[src/rtl/div_pkg.sv]
// Shared types and helpers for the sequential restoring divider.
package div_pkg;

  localparam int unsigned STATE_W = 2;
  localparam int unsigned MAG_W   = 64;

  typedef enum logic [STATE_W-1:0] {
    IDLE = 2'd0,
    CALC = 2'd1,
    FIX  = 2'd2,
    DONE = 2'd3
  } div_state_t;

  // Caller sign-extends its operand to MAG_W and truncates the result back.
  function automatic logic [MAG_W-1:0] abs_mag(input logic [MAG_W-1:0] value,
                                               input logic             is_signed);
    return (is_signed && value[MAG_W-1]) ? -value : value;
  endfunction

endpackage

[src/rtl/div_step.sv]
// One restoring-division step: shift {A,Q} left, trial-subtract the divisor.
module div_step #(
  parameter int unsigned WIDTH = 32
) (
  input  logic [WIDTH-1:0] a,
  input  logic [WIDTH-1:0] q,
  input  logic [WIDTH-1:0] d,
  output logic [WIDTH-1:0] a_next,
  output logic [WIDTH-1:0] q_next
);

  logic [WIDTH:0] sh;
  logic [WIDTH:0] t;

  // A < d holds between steps, so the partial remainder's top bit only exists
  // transiently inside the shifted trial value.
  always_comb begin
    sh     = {a, q[WIDTH-1]};
    t      = sh - {1'b0, d};
    q_next = {q[WIDTH-2:0], ~t[WIDTH]};
    a_next = t[WIDTH] ? sh[WIDTH-1:0] : t[WIDTH-1:0];
  end

endmodule

[src/rtl/seq_div.sv]
// Multi-cycle signed/unsigned restoring divider with start/done handshake.
module seq_div
  import div_pkg::*;
#(
  parameter int unsigned WIDTH = 32,
  parameter int unsigned CW    = $clog2(WIDTH + 1)
) (
  input  logic             clk,
  input  logic             reset,
  input  logic             start,
  input  logic             is_signed,
  input  logic [WIDTH-1:0] dividend,
  input  logic [WIDTH-1:0] divisor,
  output logic             busy,
  output logic             done,
  output logic [WIDTH-1:0] quotient,
  output logic [WIDTH-1:0] remainder,
  output logic             div_by_zero
);

  div_state_t state, nxt;

  logic [WIDTH-1:0] a, q, dmag;
  logic [WIDTH-1:0] a_nx, q_nx;
  logic [CW-1:0]    cnt;
  logic             neg_q, neg_r;

  div_step #(.WIDTH(WIDTH)) u_step (
    .a      (a),
    .q      (q),
    .d      (dmag),
    .a_next (a_nx),
    .q_next (q_nx)
  );

  always_ff @(posedge clk) begin
    if (reset) state <= IDLE;
    else       state <= nxt;
  end

  always_comb begin
    nxt  = state;
    busy = 1'b0;
    done = 1'b0;
    unique case (state)
      IDLE: if (start) nxt = (divisor == '0) ? DONE : CALC;
      CALC: begin
        busy = 1'b1;
        if (cnt == CW'(1)) nxt = FIX;
      end
      FIX: begin
        busy = 1'b1;
        nxt  = DONE;
      end
      DONE: begin
        done = 1'b1;
        nxt  = IDLE;
      end
      default: nxt = IDLE;
    endcase
  end

  always_ff @(posedge clk) begin
    if (reset) begin
      a           <= '0;
      q           <= '0;
      dmag        <= '0;
      cnt         <= '0;
      neg_q       <= 1'b0;
      neg_r       <= 1'b0;
      quotient    <= '0;
      remainder   <= '0;
      div_by_zero <= 1'b0;
    end else begin
      unique case (state)
        IDLE: if (start) begin
          neg_q <= is_signed & (dividend[WIDTH-1] ^ divisor[WIDTH-1]);
          neg_r <= is_signed & dividend[WIDTH-1];
          dmag  <= WIDTH'(abs_mag(MAG_W'($signed(divisor)), is_signed));
          // Divide-by-zero results are published on entry to DONE.
          if (divisor == '0) begin
            quotient    <= '1;
            remainder   <= dividend;
            div_by_zero <= 1'b1;
          end else begin
            a   <= '0;
            q   <= WIDTH'(abs_mag(MAG_W'($signed(dividend)), is_signed));
            cnt <= CW'(WIDTH);
          end
        end
        CALC: begin
          a   <= a_nx;
          q   <= q_nx;
          cnt <= cnt - CW'(1);
        end
        FIX: begin
          quotient    <= neg_q ? -q : q;
          remainder   <= neg_r ? -a : a;
          div_by_zero <= 1'b0;
        end
        default: ;
      endcase
    end
  end

endmodule

[config.mk]
export PLATFORM = asap7
export DESIGN_NAME = seq_div
export DESIGN_NICKNAME = d
export VERILOG_FILES = /design/src/rtl/div_pkg.sv /design/src/rtl/div_step.sv /design/src/rtl/seq_div.sv
export SDC_FILE = /design/constraint.sdc
export NUM_CORES = 1
export LEC_CHECK = 0
export BUFFER_PORTS_ARGS = -buffer_cell BUFx4_ASAP7_75t_R
export CORE_MARGIN = 1.5
export CORE_UTILIZATION = 35
export CORNER = TC
export DETAILED_ROUTE_END_ITERATION = 8
export MAX_ROUTING_LAYER = M5
export PLACE_DENSITY = 0.65
export SLEW_MARGIN = 15
export SYNTH_ARGS = -nofsm -noshare
export SYNTH_HDL_FRONTEND = slang
export SYNTH_HIERARCHICAL = 1
export SYNTH_MINIMUM_KEEP_SIZE = 0
export SYNTH_SLANG_ARGS = --single-unit
[constraint.sdc]
# times in ps, capacitances in fF
create_clock -name clk -period 595 [get_ports clk]
set_input_delay 119 -clock clk [delete_from_list [all_inputs] [get_ports clk]]
set_output_delay 119 -clock clk [all_outputs]
set_load 10 [all_outputs]
## Word level (Yosys, flattened, before mapping)

Cells that the tools add are included.

| word-level totals | value |
|---|---|
| input port bits | 68 |
| bits in registers | 171 |
| output and inout port bits | 67 |
| word-level logic and storage cells | 68 |

| cells by class | value |
|---|---|
| reductions and logical operators | 11 |
| mux-type cells | 29 |
| add/subtract/negate cells | 6 |
| bitwise operators | 4 |
| equality and inequality tests | 8 |

Operators with widths:

| cell | number |
|---|---|
| two-way mux 32 bit | 13 |
| case mux 32 bit (2 select lines) | 4 |
| negation 32 bit | 4 |
| subtractor 33 x 32 -> 33 bit | 1 |
| logical NOT 32 bit | 1 |
| two-way mux 6 bit | 2 |
| case mux 6 bit (2 select lines) | 1 |
| inequality test 2 bit, second input constant | 4 |
| case mux 2 bit (4 select lines) | 1 |
| == test 6 x 1 -> 1 bit, second input constant | 1 |
| two-way mux 2 bit | 3 |
| AND reduction 3 bit | 2 |
| subtractor 6 x 1 -> 6 bit, second input constant | 1 |
| == test 2 bit, second input constant | 2 |
| two-way mux 1 bit | 4 |
| AND reduction 2 bit | 2 |
| nonzero test 2 bit | 2 |
| bitwise AND 1 bit | 2 |
| == test 2 x 1 -> 1 bit, second input constant | 1 |
| logical AND 1 bit | 2 |
| logical NOT 2 bit | 1 |
| case mux 1 bit (2 select lines) | 1 |
| OR reduction 2 bit | 1 |
| inverter 1 bit | 1 |
| XOR 1 bit | 1 |

## Longest topological paths before layout

Gate-level depths: netlist of the first run.

| depth | value |
|---|---|
| depth in word-level cells | 5 |
| mapped depth | 16 |
| mapped depth without buffers | 14 |

## Modules after synthesis

Netlist of the first run, hierarchy kept.

Modules (own cells, without submodules):

| module | instances | sequential area each (um2) | cells each | area each (um2) |
|---|---|---|---|---|
| seq_div | 1 | 49.864 | 1,316 | 160.467 |
| div_step | 1 | 0.000 | 484 | 52.167 |

## Least setup slack after synthesis of the first run

Ideal clock, no wire load.

| timing | value |
|---|---|
| kind | reg-to-reg |
| from | register q[31] |
| to | register a[28] |
| path slack | 101.8 ps |
| setup time | 17.1 ps |
| path buffers | 2 |
| arrival time | 476.1 ps |
| cell stages (with the launch flop) | 17 |
| period minus slack after synthesis | 493.2 ps |
| cells stage by stage | DFFHQNx1 -> INVx1 -> INVx1 -> AND2x2 -> FAx1 -> MAJx2 -> OA211x2 -> OR3x1 -> AO21x1 -> BUFx3 -> AOI21x1 -> AND3x2 -> BUFx3 -> AOI211x1 -> XOR2x2 -> AO32x1 -> AND2x2 |

| between the ends | value |
|---|---|
| word-level cells in the longest chain between the ends | 3 |

RTL lines:

| item | line | source |
|---|---|---|
| from (decl) | seq_div.sv:23 | `logic [WIDTH-1:0] a, q, dmag;` |
| from (signal assigned) | seq_div.sv:87 | `q <= WIDTH'(abs_mag(MAG_W'($signed(dividend)), is_signed));` |
| from (signal assigned) | seq_div.sv:93 | `q <= q_nx;` |
| subtractor 33 x 32 -> 33 bit | div_step.sv:19 | `t = sh - {1'b0, d};` |
| two-way mux 32 bit | div_step.sv:21 | `a_next = t[WIDTH] ? sh[WIDTH-1:0] : t[WIDTH-1:0];` |
| via a_nx[28] | seq_div.sv:24 | `logic [WIDTH-1:0] a_nx, q_nx;` |
| case mux 32 bit (2 select lines) | seq_div.sv:75 | `unique case (state)` |
| to (signal assigned) | seq_div.sv:92 | `a <= a_nx;` |
| to (decl) | seq_div.sv:23 |  |

The timed path passes the listed nets, and every way through them passes these cells.
A chain may end at the register's enable or synchronous reset.

## Final worst setup path of the first run

| timing | value |
|---|---|
| from | register a[0] |
| to | register a[22] |

| between the ends | value |
|---|---|
| word-level cells in the longest chain between the ends | 3 |

RTL lines:

| item | line |
|---|---|
| subtractor 33 x 32 -> 33 bit | div_step.sv:19 |
| two-way mux 32 bit | div_step.sv:21 |
| via a_nx[22] | seq_div.sv:24 |
| case mux 32 bit (2 select lines) | seq_div.sv:75 |

The timed path passes the listed nets, and every way through them passes these cells.

==> impl_results.md, run 1 <==
* Crit path max-delay cell type: DFFHQNx1
* Pwr/cell area at ~6700 nW/um2
* Placeable Area at ~600 um2
* Async SR Flop Fraction at 0
* DRT Pass-1 Iters at 4
* Max Slew Vio Count at 0
* M2 Resource Use GR at 0.195
* Vias in the first global route at approximately 15000
* # hold bufs at CTS at 0
* DRT antenna net count at 0
* DRC Markers at 0
* Grt total ovfl at 0
* Clock sink count at between 150 and 200
* Initial Util at 0.355
* Max Cap Violations at 0
* Crit share post-route at 0.875
* Nets at ~1900
* Status: finished clean
* Drt first-iter violations at ~410
* Slowest stage delay, CP at just over 70 ps
* Reg-to-reg endpoint: a[22]
* Element type at the critical path start: register
* Gpl congestion at ~0.65
* CP startpoint: a[0]
* WP data required at 667 ps
* Critical Path Sink Type: register
* Vias per cell at roughly 8.2
* Setup Skew at between 8 and 9 ps
* Least-Margin Pin Slew at approximately 250 ps
* Max Buffers Root-to-Sink at 2
* TNS Setup at 0 ps
* Die area at about 760 um2
* Synth Instances at 1800
* Final min period at about 520 ps
* Die Width at approximately 28 um
* Final WL at 5360 um
* Most frequent cells in the layout: 242 x INVx1, 171 x DFFHQNx1, 140 x XNOR2x2, 134 x BUFx4, 120 x AND2x2
* Crit path DAT at about 590 ps
* Final core occ at 0.385
* Crit Path Class: register to register
* Post-synthesis cell type count at between 40 and 50
* Die H at roughly 28 um
* Std cell rows at 90
* Max VDD drop at 2.61 mV
* Worst min path class: register to register
* Yosys warnings at 33
* Post-CTS Setup Repair Bufs at 0
* GRT Total Usage at 0.107
* M4 Use GR at 0.0232
* Power, Total at between 1500 and 2000 uW
* Via count at between 15000 and 20000
* # port buffers at about 130
* Final Hold Fails at 0
* FF-to-FF setup slack at around 74 ps
* Largest net degree at the start of global routing at 64
* Fin Hold WS at around 58 ps
* CTS tree: done
* # diodes at 0
* Ys flop type: DFFHQNx1
* Worst R2R Start: a[0]
* Worst slew margin at 0.228
* Crit path cell chain: INVx1 > INVx1 > FAx1 > MAJx2 > OA211x2 > OR3x1 > AO21x1 > AOI21x1 > AO21x1 > AND3x1 > XNOR2x2 > AO32x1 > AND2x2
* Most common cell after layout, fill and taps aside: INVx1
* Register area share after synthesis at 0.235
* Io pins at about 140
* GR Util M3 at 0.166
* Proportion of layout cells with a drive suffix above 1 at 0.395
* Reg2reg path depth at 13
* Count of final setup violators at 0
* Inserted Clock Buffers at 17
* Syn Area/Cell at about 0.12 um2
* LEAKAGE at roughly 0.22 uW
* Synth Register Bits at 171
* Clock slew seen by the registers of the worst setup and hold paths at roughly 14 ps
* CTS H-tree depth at 4
* CTS resizes at 0
* Global-route wire length before repair at around 8100 um
* Syn_nets at about 1900
* RSZ-0062 raised after global routing: false
* Cell chosen for the clock root: BUFx8
* Max FO, Critical Path at 14
* GRT busiest layer: M2
* Layout Area Growth over Synthesis at 8.38%
* Post-DP HPWL at 4200 um
* Clock Latency Late Sink at approximately 83 ps
* Fmax at 1920 MHz
* Critical Path End: a[22]
* WL per Instance at between 2 and 3 um
* Synthesized cell area at 213 um2
-- worst min-delay path by stage --
stage | from | end | cells after the start
detailed placement | remainder[6] | remainder[6] | 1
global route | remainder[21] | remainder[21] | 1
CTS | remainder[21] | remainder[21] | 1
finish | remainder[21] | remainder[21] | 1
floorplan | quotient[26] | quotient[26] | 1
global placement | quotient[26] | quotient[26] | 1
-- area by class of cell --
class                      instances  area, um2
clock buffer                      19       5.63
clock inverter                    12       1.88
fill                            2875        368
inverter                         243       10.6
multi-input combinational       1244        141
sequential                       171       49.9
tap                              180       5.25
timing repair buffer             158       15.9
-- registers in the layout, indices dropped and copies added (netlist names) --
name / cells
dmag: 32
cnt: 6
q: 32
neg_r: 1
neg_q: 1
quotient: 32
remainder: 32
a: 32
state: 2
div_by_zero: 1
-- critical path: cells and delay by family, from the launching register on --
kind | cells | cell delay (ps)
buffers and inverters | 2 | 58
AND/OR/NAND/NOR | 3 | 97
adder cells (fa/ha/maj) | 2 | 67
flip-flops | 1 | 72
XOR/XNOR | 1 | 36
AO/OA/AOI/OAI | 5 | 180
-- layer usage --
metal / part of all wire / wire (um) / up-vias
M1: - / - / 6331
M3: 0.48 / 2600 / 998
M6: 0 / 0 / 0
M7: 0 / 0 / -
M5: 0.024 / 130 / 0
M4: 0.094 / 502 / 92
M2: 0.40 / 2130 / 9214
-- where the power goes --
group	internal [uW]	switching [uW]
sequential	410	40.0
combinational	344	368
clock	213	165
-- through the flow --
| step | std cells | setup slack, ps | instance area, um2 |
|---|---|---|---|
| 5_1_grt | 2027 | 54.9 | 230 |
| 6_report | 2027 | 74.3 | 230 |
| 3_3_place_gp | 1996 | 85.5 | 223 |
| 4_1_cts | 2027 | 75.1 | 230 |
| 3_5_place_dp | 1996 | 79.5 | 223 |
| 2_1_floorplan | 1800 | 102 | 213 |
-- synth_stat cells, types with 2 or more instances --
cell,number,area share
AOI211x1,21,0.017
AND2x2,120,0.049
OA31x2,10,0.010
AO32x1,54,0.030
AO211x2,2,0.0022
AO31x2,5,0.0055
XNOR2x2,140,0.11
INVx1,243,0.050
BUFx2,128,0.044
AO22x1,3,0.0019
NAND2x1,64,0.026
BUFx3,7,0.0029
AOI21x1,32,0.018
NAND3x1,9,0.0068
XNOR2x1,18,0.015
XOR2x2,24,0.018
OA211x2,73,0.040
OR3x1,77,0.032
OR2x2,36,0.015
DFFHQNx1,171,0.23
AO21x1,118,0.049
AOI221x1,12,0.012
BUFx6f,3,0.0021
NOR2x1,50,0.021
AND4x1,59,0.028
MAJx2,23,0.014
OA21x2,99,0.048
OAI21x1,17,0.0093
OR4x1,32,0.015
BUFx4f,4,0.0022
OR5x1,10,0.0055
AO221x1,37,0.025
AND3x1,73,0.030
AND5x1,14,0.0077
-- logic make-up after synthesis --
group	after synthesis	synth area share
AOI/OAI and AO/OA	489	0.271
DFF	171	0.235
xor gates and xnor gates	183	0.139
adders and majority gates	24	0.0152
and+or+nand+nor	548	0.239
buffers and inverters	385	0.101
Power figures use the tool's default switching activity.
==> inputs of run 2 (changes only) <==
PLACE_DENSITY = 0.68   (was 0.65)
SYNTH_HIERARCHICAL = default   (was 1)
SYNTH_MINIMUM_KEEP_SIZE = default   (was 0)
clock period = 420 ps   (was 595 ps; I/O delays follow)
==> run 2 against run 1 <==
Effect of this change: worst setup slack lost 98 ps; the run now ends with negative setup slack unresolved; clock-buffer cell count grew 1; cell area shrank 1.5%; clock skew grew 1.3 ps; cell count shrank 6.4%; die area shrank 11%; highest routed layer unchanged; first-iteration DRC count shrank 6.3%; wire length shrank 19%; maximum frequency grew 17%; largest power group unchanged; clock power grew 56%.
==> impl_results.md, run 2 <==
* Status: finished, violations left (was finished clean)
* Failing checks: negative setup slack
* Largest net degree at the start of global routing at 77 (was 64)
* Ys flop type: DFFHQNx1 (unchanged)
* LEAKAGE at 0.234 uW (was 0.225 uW)
* Largest area contributor in the netlist: DFFHQNx1 (unchanged)
* Reg2reg path depth at 14 (was 13)
* Std cell rows at 84 (was 90)
* Max Buffers Root-to-Sink at 2 (unchanged)
* CTS H-tree depth at 4 (unchanged)
* Proportion of layout cells with a drive suffix above 1 at 0.526 (was 0.395)
* Placeable Area at 522 um2 (was 598 um2)
* Final Hold Fails at 0 (unchanged)
* Max Slew Vio Count at 0 (unchanged)
* Synth top area share at 0.268 (was 0.235)
* CP startpoint: q[31] (was a[0])
* Vias per cell at 7.50 (was 8.21)
* Clock sink count at 171 (unchanged)
* Synth Instances at 1476 (was 1800)
* FF-to-FF setup slack at -24 ps (was 74 ps)
* Async SR Flop Fraction at 0 (unchanged)
* Io pins at 135 (unchanged)
* Grt total ovfl at 0 (unchanged)
* Register area share after synthesis at 0.268 (was 0.235)
* Crit path cell chain: NAND2x1 > FAx1 > INVx1 > MAJx2 > AOI211x1 > OR4x1 > AOI21x1 > OA21x2 > AOI211x1 > BUFx6f > BUFx6f > OA21x2 > XNOR2x2 > AO32x1 (was INVx1 > INVx1 > FAx1 > MAJx2 > OA211x2 > OR3x1 > AO21x1 > AOI21x1 > AO21x1 > AND3x1 > XNOR2x2 > AO32x1 > AND2x2)
* Syn Area/Cell at 0.126 um2 (was 0.118 um2)
* Worst slew margin at 0.472 (was 0.228)
* Top-count cell post-synth: DFFHQNx1 (was INVx1)
* Crit Path Class: register to register (unchanged)
* Commonest cells post-synth: 171 x DFFHQNx1, 167 x XNOR2x2, 151 x INVx1, 107 x BUFx2, 102 x AND2x2 (was 243 x INVx1, 171 x DFFHQNx1, 140 x XNOR2x2, 128 x BUFx2, 120 x AND2x2)
* Filler cells at 2437 (was 2875)
* Pwr/cell area at 9790 nW/um2 (was 6680 nW/um2)
* Final min period at 444 ps (was 521 ps)
* Global-route wire length before repair at 6640 um (was 8070 um)
* Slowest stage delay, CP at 64 ps (was 72 ps)
* Die H at 26.1 um (was 27.6 um)
* Setup ws final at -24.2 ps (was 74.3 ps)
* RSZ-0062 raised after global routing: true (was false)
* Layout Area Growth over Synthesis at 21.9% (was 8.38%)
* WP data required at 484 ps (was 667 ps)
* Cell family with most CP delay: compound AO/OA/AOI/OAI gates (unchanged)
* Count of final setup violators at 33 (was 0)
* Setup Skew at 9.49 ps (was 8.20 ps)
* GRT Total Usage at 0.0991 (was 0.107)
* Non-Filler Instances at 1898 (was 2027)
* Power, Total at 2220 uW (was 1540 uW)
* Element type at the critical path start: register (unchanged)
* DRT Pass-1 Iters at 4 (unchanged)
* Least-Margin Pin Slew at 169 ps (was 247 ps)
* WL M2 at 1850 um (was 2130 um)
* Worst min path class: input port to register (was register to register)
* Final WL at 4360 um (was 5360 um)
* Synth Register Bits at 171 (unchanged)
* Reg-to-reg endpoint: a[11] (was a[22])
* Crit share post-route at 1.06 (was 0.875)
* Crit path max-delay cell type: DFFHQNx1 (unchanged)
* Gpl congestion at 0.621 (was 0.649)
* Hold Path End: cnt[1] (was remainder[21])
* Initial Util at 0.357 (was 0.355)
* Drt first-iter violations at 387 (was 413)
* Most frequent cells in the layout: 171 x DFFHQNx1, 167 x XNOR2x2, 163 x BUFx3, 149 x INVx1, 124 x BUFx4 (was 242 x INVx1, 171 x DFFHQNx1, 140 x XNOR2x2, 134 x BUFx4, 120 x AND2x2)
* Top cells by area, synth: DFFHQNx1 27%, XNOR2x2 14%, OA211x2 5.0%, AND2x2 4.8%, AO21x1 4.7% (was DFFHQNx1 23%, XNOR2x2 11%, INVx1 5.0%, AND2x2 4.9%, AO21x1 4.9%)
* Max Cap Violations at 0 (unchanged)
* Syn_nets at 1545 (was 1869)
* CP bufs+invs at 3 (was 2)
* Max VDD drop at 4.16 mV (was 2.61 mV)
* DR WL M3 at 1990 um (was 2600 um)
* # diodes at 0 (unchanged)
* Post-DP HPWL at 3390 um (was 4200 um)
* Die Width at 26.1 um (was 27.6 um)
* Nets at 1786 (was 1904)
* DRC Markers at 0 (unchanged)
* Worst R2R Start: q[31] (was a[0])
* M4 WL at 375 um (was 502 um)
* Crit path DAT at 508 ps (was 593 ps)
* Synthesized cell area at 186 um2 (was 213 um2)
* Fmax at 2250 MHz (was 1920 MHz)
* Clock slew seen by the registers of the worst setup and hold paths at 15 ps (was 14 ps)
* Via count at 14235 (was 16635)
* Max FO, Critical Path at 6 (was 14)
* Clock Latency Late Sink at 85 ps (was 83 ps)
* Yosys warnings at 1 (was 33)
* WL per Instance at 2.30 um (was 2.64 um)
* Inserted Clock Buffers at 17 (unchanged)
* Fin Hold WS at 48.4 ps (was 58.5 ps)
* DRT antenna net count at 0 (unchanged)
* WHS Path Cells at 2 (was 1)
* # hold bufs at CTS at 0 (unchanged)
* Cell chosen for the clock root: BUFx8 (unchanged)
* Most common cell after layout, fill and taps aside: DFFHQNx1 (was INVx1)
* Cells after DPL at 1841 (was 1996)
* CTS tree: done (unchanged)
* Critical Path Sink Type: register (unchanged)
* # port buffers at 134 (unchanged)
* Die area at 679 um2 (was 764 um2)
* Hold Crit Start: reset (was remainder[21])
* Post-synthesis cell type count at 35 (was 46)
* Vias in the first global route at 12708 (was 14580)
-- run 2: changes by cell type in the layout (fill, tap and decap cells not counted), moves of 27 or more --
cell | previous run | this run
AND3x1 | 73 | 39
AND4x1 | 59 | 18
BUFx3 | 22 | 163
INVx1 | 242 | 149
OA21x2 | 99 | 69
OA222x2 | 1 | 29
OR3x1 | 77 | 40
XNOR2x2 | 140 | 167
-- run 2: logic make-up (layout without fill, tap and decap cells) --
group	after synthesis	in the layout	share of synthesized area
AOI/OAI and AO/OA	426	427	0.278
xor gates and xnor gates	194	194	0.167
adders and majority gates	19	19	0.0138
buffers and inverters	258	511	0.0774
DFF	171	171	0.268
and+or+nand+nor	408	408	0.196
-- run 2: stage by stage --
stage           util  TNS (ps)  setup slack, ps  instance area [um2]
6_report       0.435      -585            -24.2                  227
5_1_grt        0.435     -1267            -43.9                  227
3_3_place_gp   0.409    -11506             -100                  213
3_5_place_dp   0.409    -11714             -104                  213
4_1_cts        0.433      -717            -23.0                  226
2_1_floorplan      -     -4472            -51.2                  188
-- run 2: layout make-up --
class,instances,area [um2],share of cell area
clock inverters,12,3.34,0.0147
well taps,168,4.90,0.0216
flip-flops and latches,171,49.9,0.220
inverters,151,6.63,0.0292
clock buffers,20,6.30,0.0277
repair buffers,328,33.0,0.145
multi-input cells,1048,123,0.542
-- run 2: timing repair --
item	4_1_cts	5_1_grt
gates resized for setup	35	11
pin swaps	40	25
setup buffers	12	4
gates cloned	8	1
setup endpoints to repair	103	84
-- run 2: where the power goes --
part           internal (uW)  total [uW]  switching, uW
registers                576         629           53.7
clock network            344         589            245
logic                    527        1010            478
total                   1450        2220            777
-- run 2: per-layer routing --
| layer | part of all wire | GRT usage |
|---|---|---|
| M4 | 0.086 | 0.0157 |
| M3 | 0.46 | 0.146 |
| M2 | 0.42 | 0.187 |
| M5 | 0.033 | 0.0214 |
| M6 | 0 | - |
| M7 | 0 | - |
-- run 2: how the worst max path moves through the flow --
stage / depth (start not counted) / to
2_1_floorplan: 10 / q[31]
3_3_place_gp: 11 / q[31]
3_5_place_dp: 11 / q[31]
4_1_cts: 14 / a[11]
5_1_grt: 14 / a[11]
6_report: 14 / a[11]
==> inputs of run 3 (changes only) <==
RECOVER_POWER = 100   (was default)
==> run 3 against run 2 <==
Effect of this change: cell area decreased by 1.1%; critical path type unchanged; sequential cell count stayed put; largest power group unchanged; non-clock buffer count unchanged; highest routed layer unchanged; the flow still finishes with violations (negative setup slack).
==> impl_results.md, run 3 (synthesis gave the netlist of run 2 again) <==
* Proportion of layout cells with a drive suffix above 1 at 0.524 (was 0.526)
* Inserted Clock Buffers at 17 (unchanged)
* Final instance area at 225 um2 (was 227 um2)
* Final core occ at 0.430 (was 0.435)
* Max Cap Violations at 0 (unchanged)
* Filler cells at 2462 (was 2437)
* Crit share post-route at 1.05 (was 1.06)
* # hold bufs at CTS at 0 (unchanged)
* Clock share of power at 0.267 (was 0.265)
* Placeable Area at 522 um2 (unchanged)
* GRT Total Usage at 0.0991 (unchanged)
* Critical Path Sink Type: register (unchanged)
* Gpl congestion at 0.621 (unchanged)
* WHS Path Cells at 2 (unchanged)
* Count of final setup violators at 124 (was 33)
* Pwr/cell area at 9830 nW/um2 (was 9790 nW/um2)
* Switching Fraction at 0.352 (was 0.349)
* Setup Skew at 9.29 ps (was 9.49 ps)
* M4 WL at 368 um (was 375 um)
* Max FO, Critical Path at 6 (unchanged)
* TNS Setup at -1159 ps (was -585 ps)
* Std cell rows at 84 (unchanged)
* Internal Power at 1430 uW (was 1450 uW)
* Die Width at 26.1 um (unchanged)
* Largest net degree at the start of global routing at 77 (unchanged)
* RSZ-0062 raised after global routing: true (unchanged)
* Post-DP HPWL at 3390 um (unchanged)
* Final WL at 4370 um (was 4360 um)
* Final min period at 443 ps (was 444 ps)
* Area after DPL at 213 um2 (unchanged)
* Global-route wire length before repair at 6640 um (unchanged)
* DRT Pass-1 Iters at 4 (unchanged)
* CTS tree: done (unchanged)
* Comb power frac at 0.448 (was 0.452)
* Max VDD drop at 4.15 mV (was 4.16 mV)
* Element type at the critical path start: register (unchanged)
* Status: finished, violations left (unchanged)
* Max Buffers Root-to-Sink at 2 (unchanged)
* Fmax at 2260 MHz (was 2250 MHz)
* Power, Total at 2210 uW (was 2220 uW)
* Cell chosen for the clock root: BUFx8 (unchanged)
* Crit path DAT at 508 ps (about the same)
* Clock sink count at 171 (unchanged)
* Reg power frac at 0.285 (was 0.283)
* Drt first-iter violations at 368 (was 387)
* Die area at 679 um2 (unchanged)
* Via count at 14191 (was 14235)
* Crit path max-delay cell type: DFFHQNx1 (unchanged)
* Die H at 26.1 um (unchanged)
* Layout Area Growth over Synthesis at 20.6% (was 21.9%)
* Io pins at 135 (unchanged)
* CTS H-tree depth at 4 (unchanged)
* # port buffers at 134 (unchanged)
* Least-Margin Pin Slew at 245 ps (was 169 ps)
* Crit Path Class: register to register (unchanged)
* WL M2 at 1860 um (was 1850 um)
* Max Slew Vio Count at 0 (unchanged)
* Worst slew margin at 0.236 (was 0.472)
* LEAKAGE at 0.227 uW (was 0.234 uW)
* Vias per cell at 7.48 (was 7.50)
* Most frequent cells in the layout: 171 x DFFHQNx1, 167 x XNOR2x2, 161 x BUFx3, 149 x INVx1, 99 x AO21x1 (was 171 x DFFHQNx1, 167 x XNOR2x2, 163 x BUFx3, 149 x INVx1, 124 x BUFx4)
* Worst min path class: input port to register (unchanged)
* Clock Latency Late Sink at 84 ps (was 85 ps)
* Crit path cell chain: NAND2x1 > FAx1 > INVx1 > MAJx2 > AOI211x1 > OR4x1 > AOI21x1 > OA21x2 > AOI211x1 > BUFx6f > BUFx6f > OA21x2 > XNOR2x2 > AO32x1 (unchanged)
* DRC Markers at 0 (unchanged)
* Setup ws final at -23.0 ps (was -24.2 ps)
* WP data required at 485 ps (was 484 ps)
* Net Switching at 777 uW (about the same)
* Clock slew seen by the registers of the worst setup and hold paths at 15 ps (about the same)
* Grt total ovfl at 0 (unchanged)
* Setup WS pre-CTS at -104 ps (unchanged)
* DR WL M3 at 1990 um (about the same)
* Most common cell after layout, fill and taps aside: DFFHQNx1 (unchanged)
* # diodes at 0 (unchanged)
* WL per Instance at 2.30 um (about the same)
* DRT antenna net count at 0 (unchanged)
* Initial Util at 0.357 (unchanged)
* Final Hold Fails at 0 (unchanged)
* Nets at 1786 (unchanged)
* Slowest stage delay, CP at 64 ps (about the same)
* Failing checks: negative setup slack (unchanged)
* Reg2reg path depth at 14 (unchanged)
* Vias in the first global route at 12708 (unchanged)
-- run 3: cell count changes in the layout (fill, tap and decap cells not counted), moves of 2 or more --
cell    previous run  this run
BUFx2              4        76
BUFx3            163       161
BUFx4            124        58
BUFx6f            27        25
-- run 3: layout make-up --
cell class / count / area (um2) / area share
Inverter: 151 / 6.63 / 0.0295
Timing Repair Buffer: 328 / 30.6 / 0.136
Clock buffer: 20 / 6.30 / 0.0281
Clock inverter: 12 / 3.34 / 0.0149
Sequential cell: 171 / 49.9 / 0.222
Tap cell: 168 / 4.90 / 0.0218
Multi-Input combinational cell: 1048 / 123 / 0.548
-- run 3: layer usage --
layer,global-route usage,vias up,part of all wire
M7,-,-,0
M6,-,0,0
M5,0.0214,0,0.033
M4,0.0157,102,0.084
M3,0.146,714,0.46
M2,0.187,7721,0.43
M1,-,5654,-
-- run 3: power groups by stage --
| stage | registers (uW) | logic (uW) | clock network [uW] |
|---|---|---|---|
| after floorplan | 635 | 800 | 0 |
| after global placement | 644 | 964 | 0 |
| after detailed placement | 644 | 971 | 0 |
| after CTS | 630 | 995 | 593 |
| after global routing | 632 | 1030 | 611 |
| final | 629 | 988 | 589 |
-- run 3: path summary, 6_finish.rpt --
check / slack, ps / to / from
hold reg to reg: 59 / remainder[11] / remainder[11]
hold / removal: 47 / cnt[1] / reset
setup reg to reg: -23 / a[11] / q[31]
setup / recovery: -23 / a[11] / q[31]
-- run 3: what timing repair did --
item / CTS / global route
cloned: 8 / 1
pin swaps: 40 / 25
setup buffers: 12 / 4
endpoints found under the hold margin: 0 / 0
resized for setup: 35 / 11
endpoints found under the setup margin: 103 / 84
-- run 3: critical path, delay by kind of cell (launching register included) --
kind,cells,cell delay (ps)
buf+inv,3,63
xor+xnor,1,27
fa+ha+maj,2,53
simple gates,2,73
flops,1,64
compound gates,6,141
-- run 3: stage by stage --
step	cells	hold WS [ps]
finish	1898	47.1
global route	1898	44.4
CTS	1893	44.9
detailed placement	1841	58.4
global placement	1841	58.5
floorplan	1476	56.4
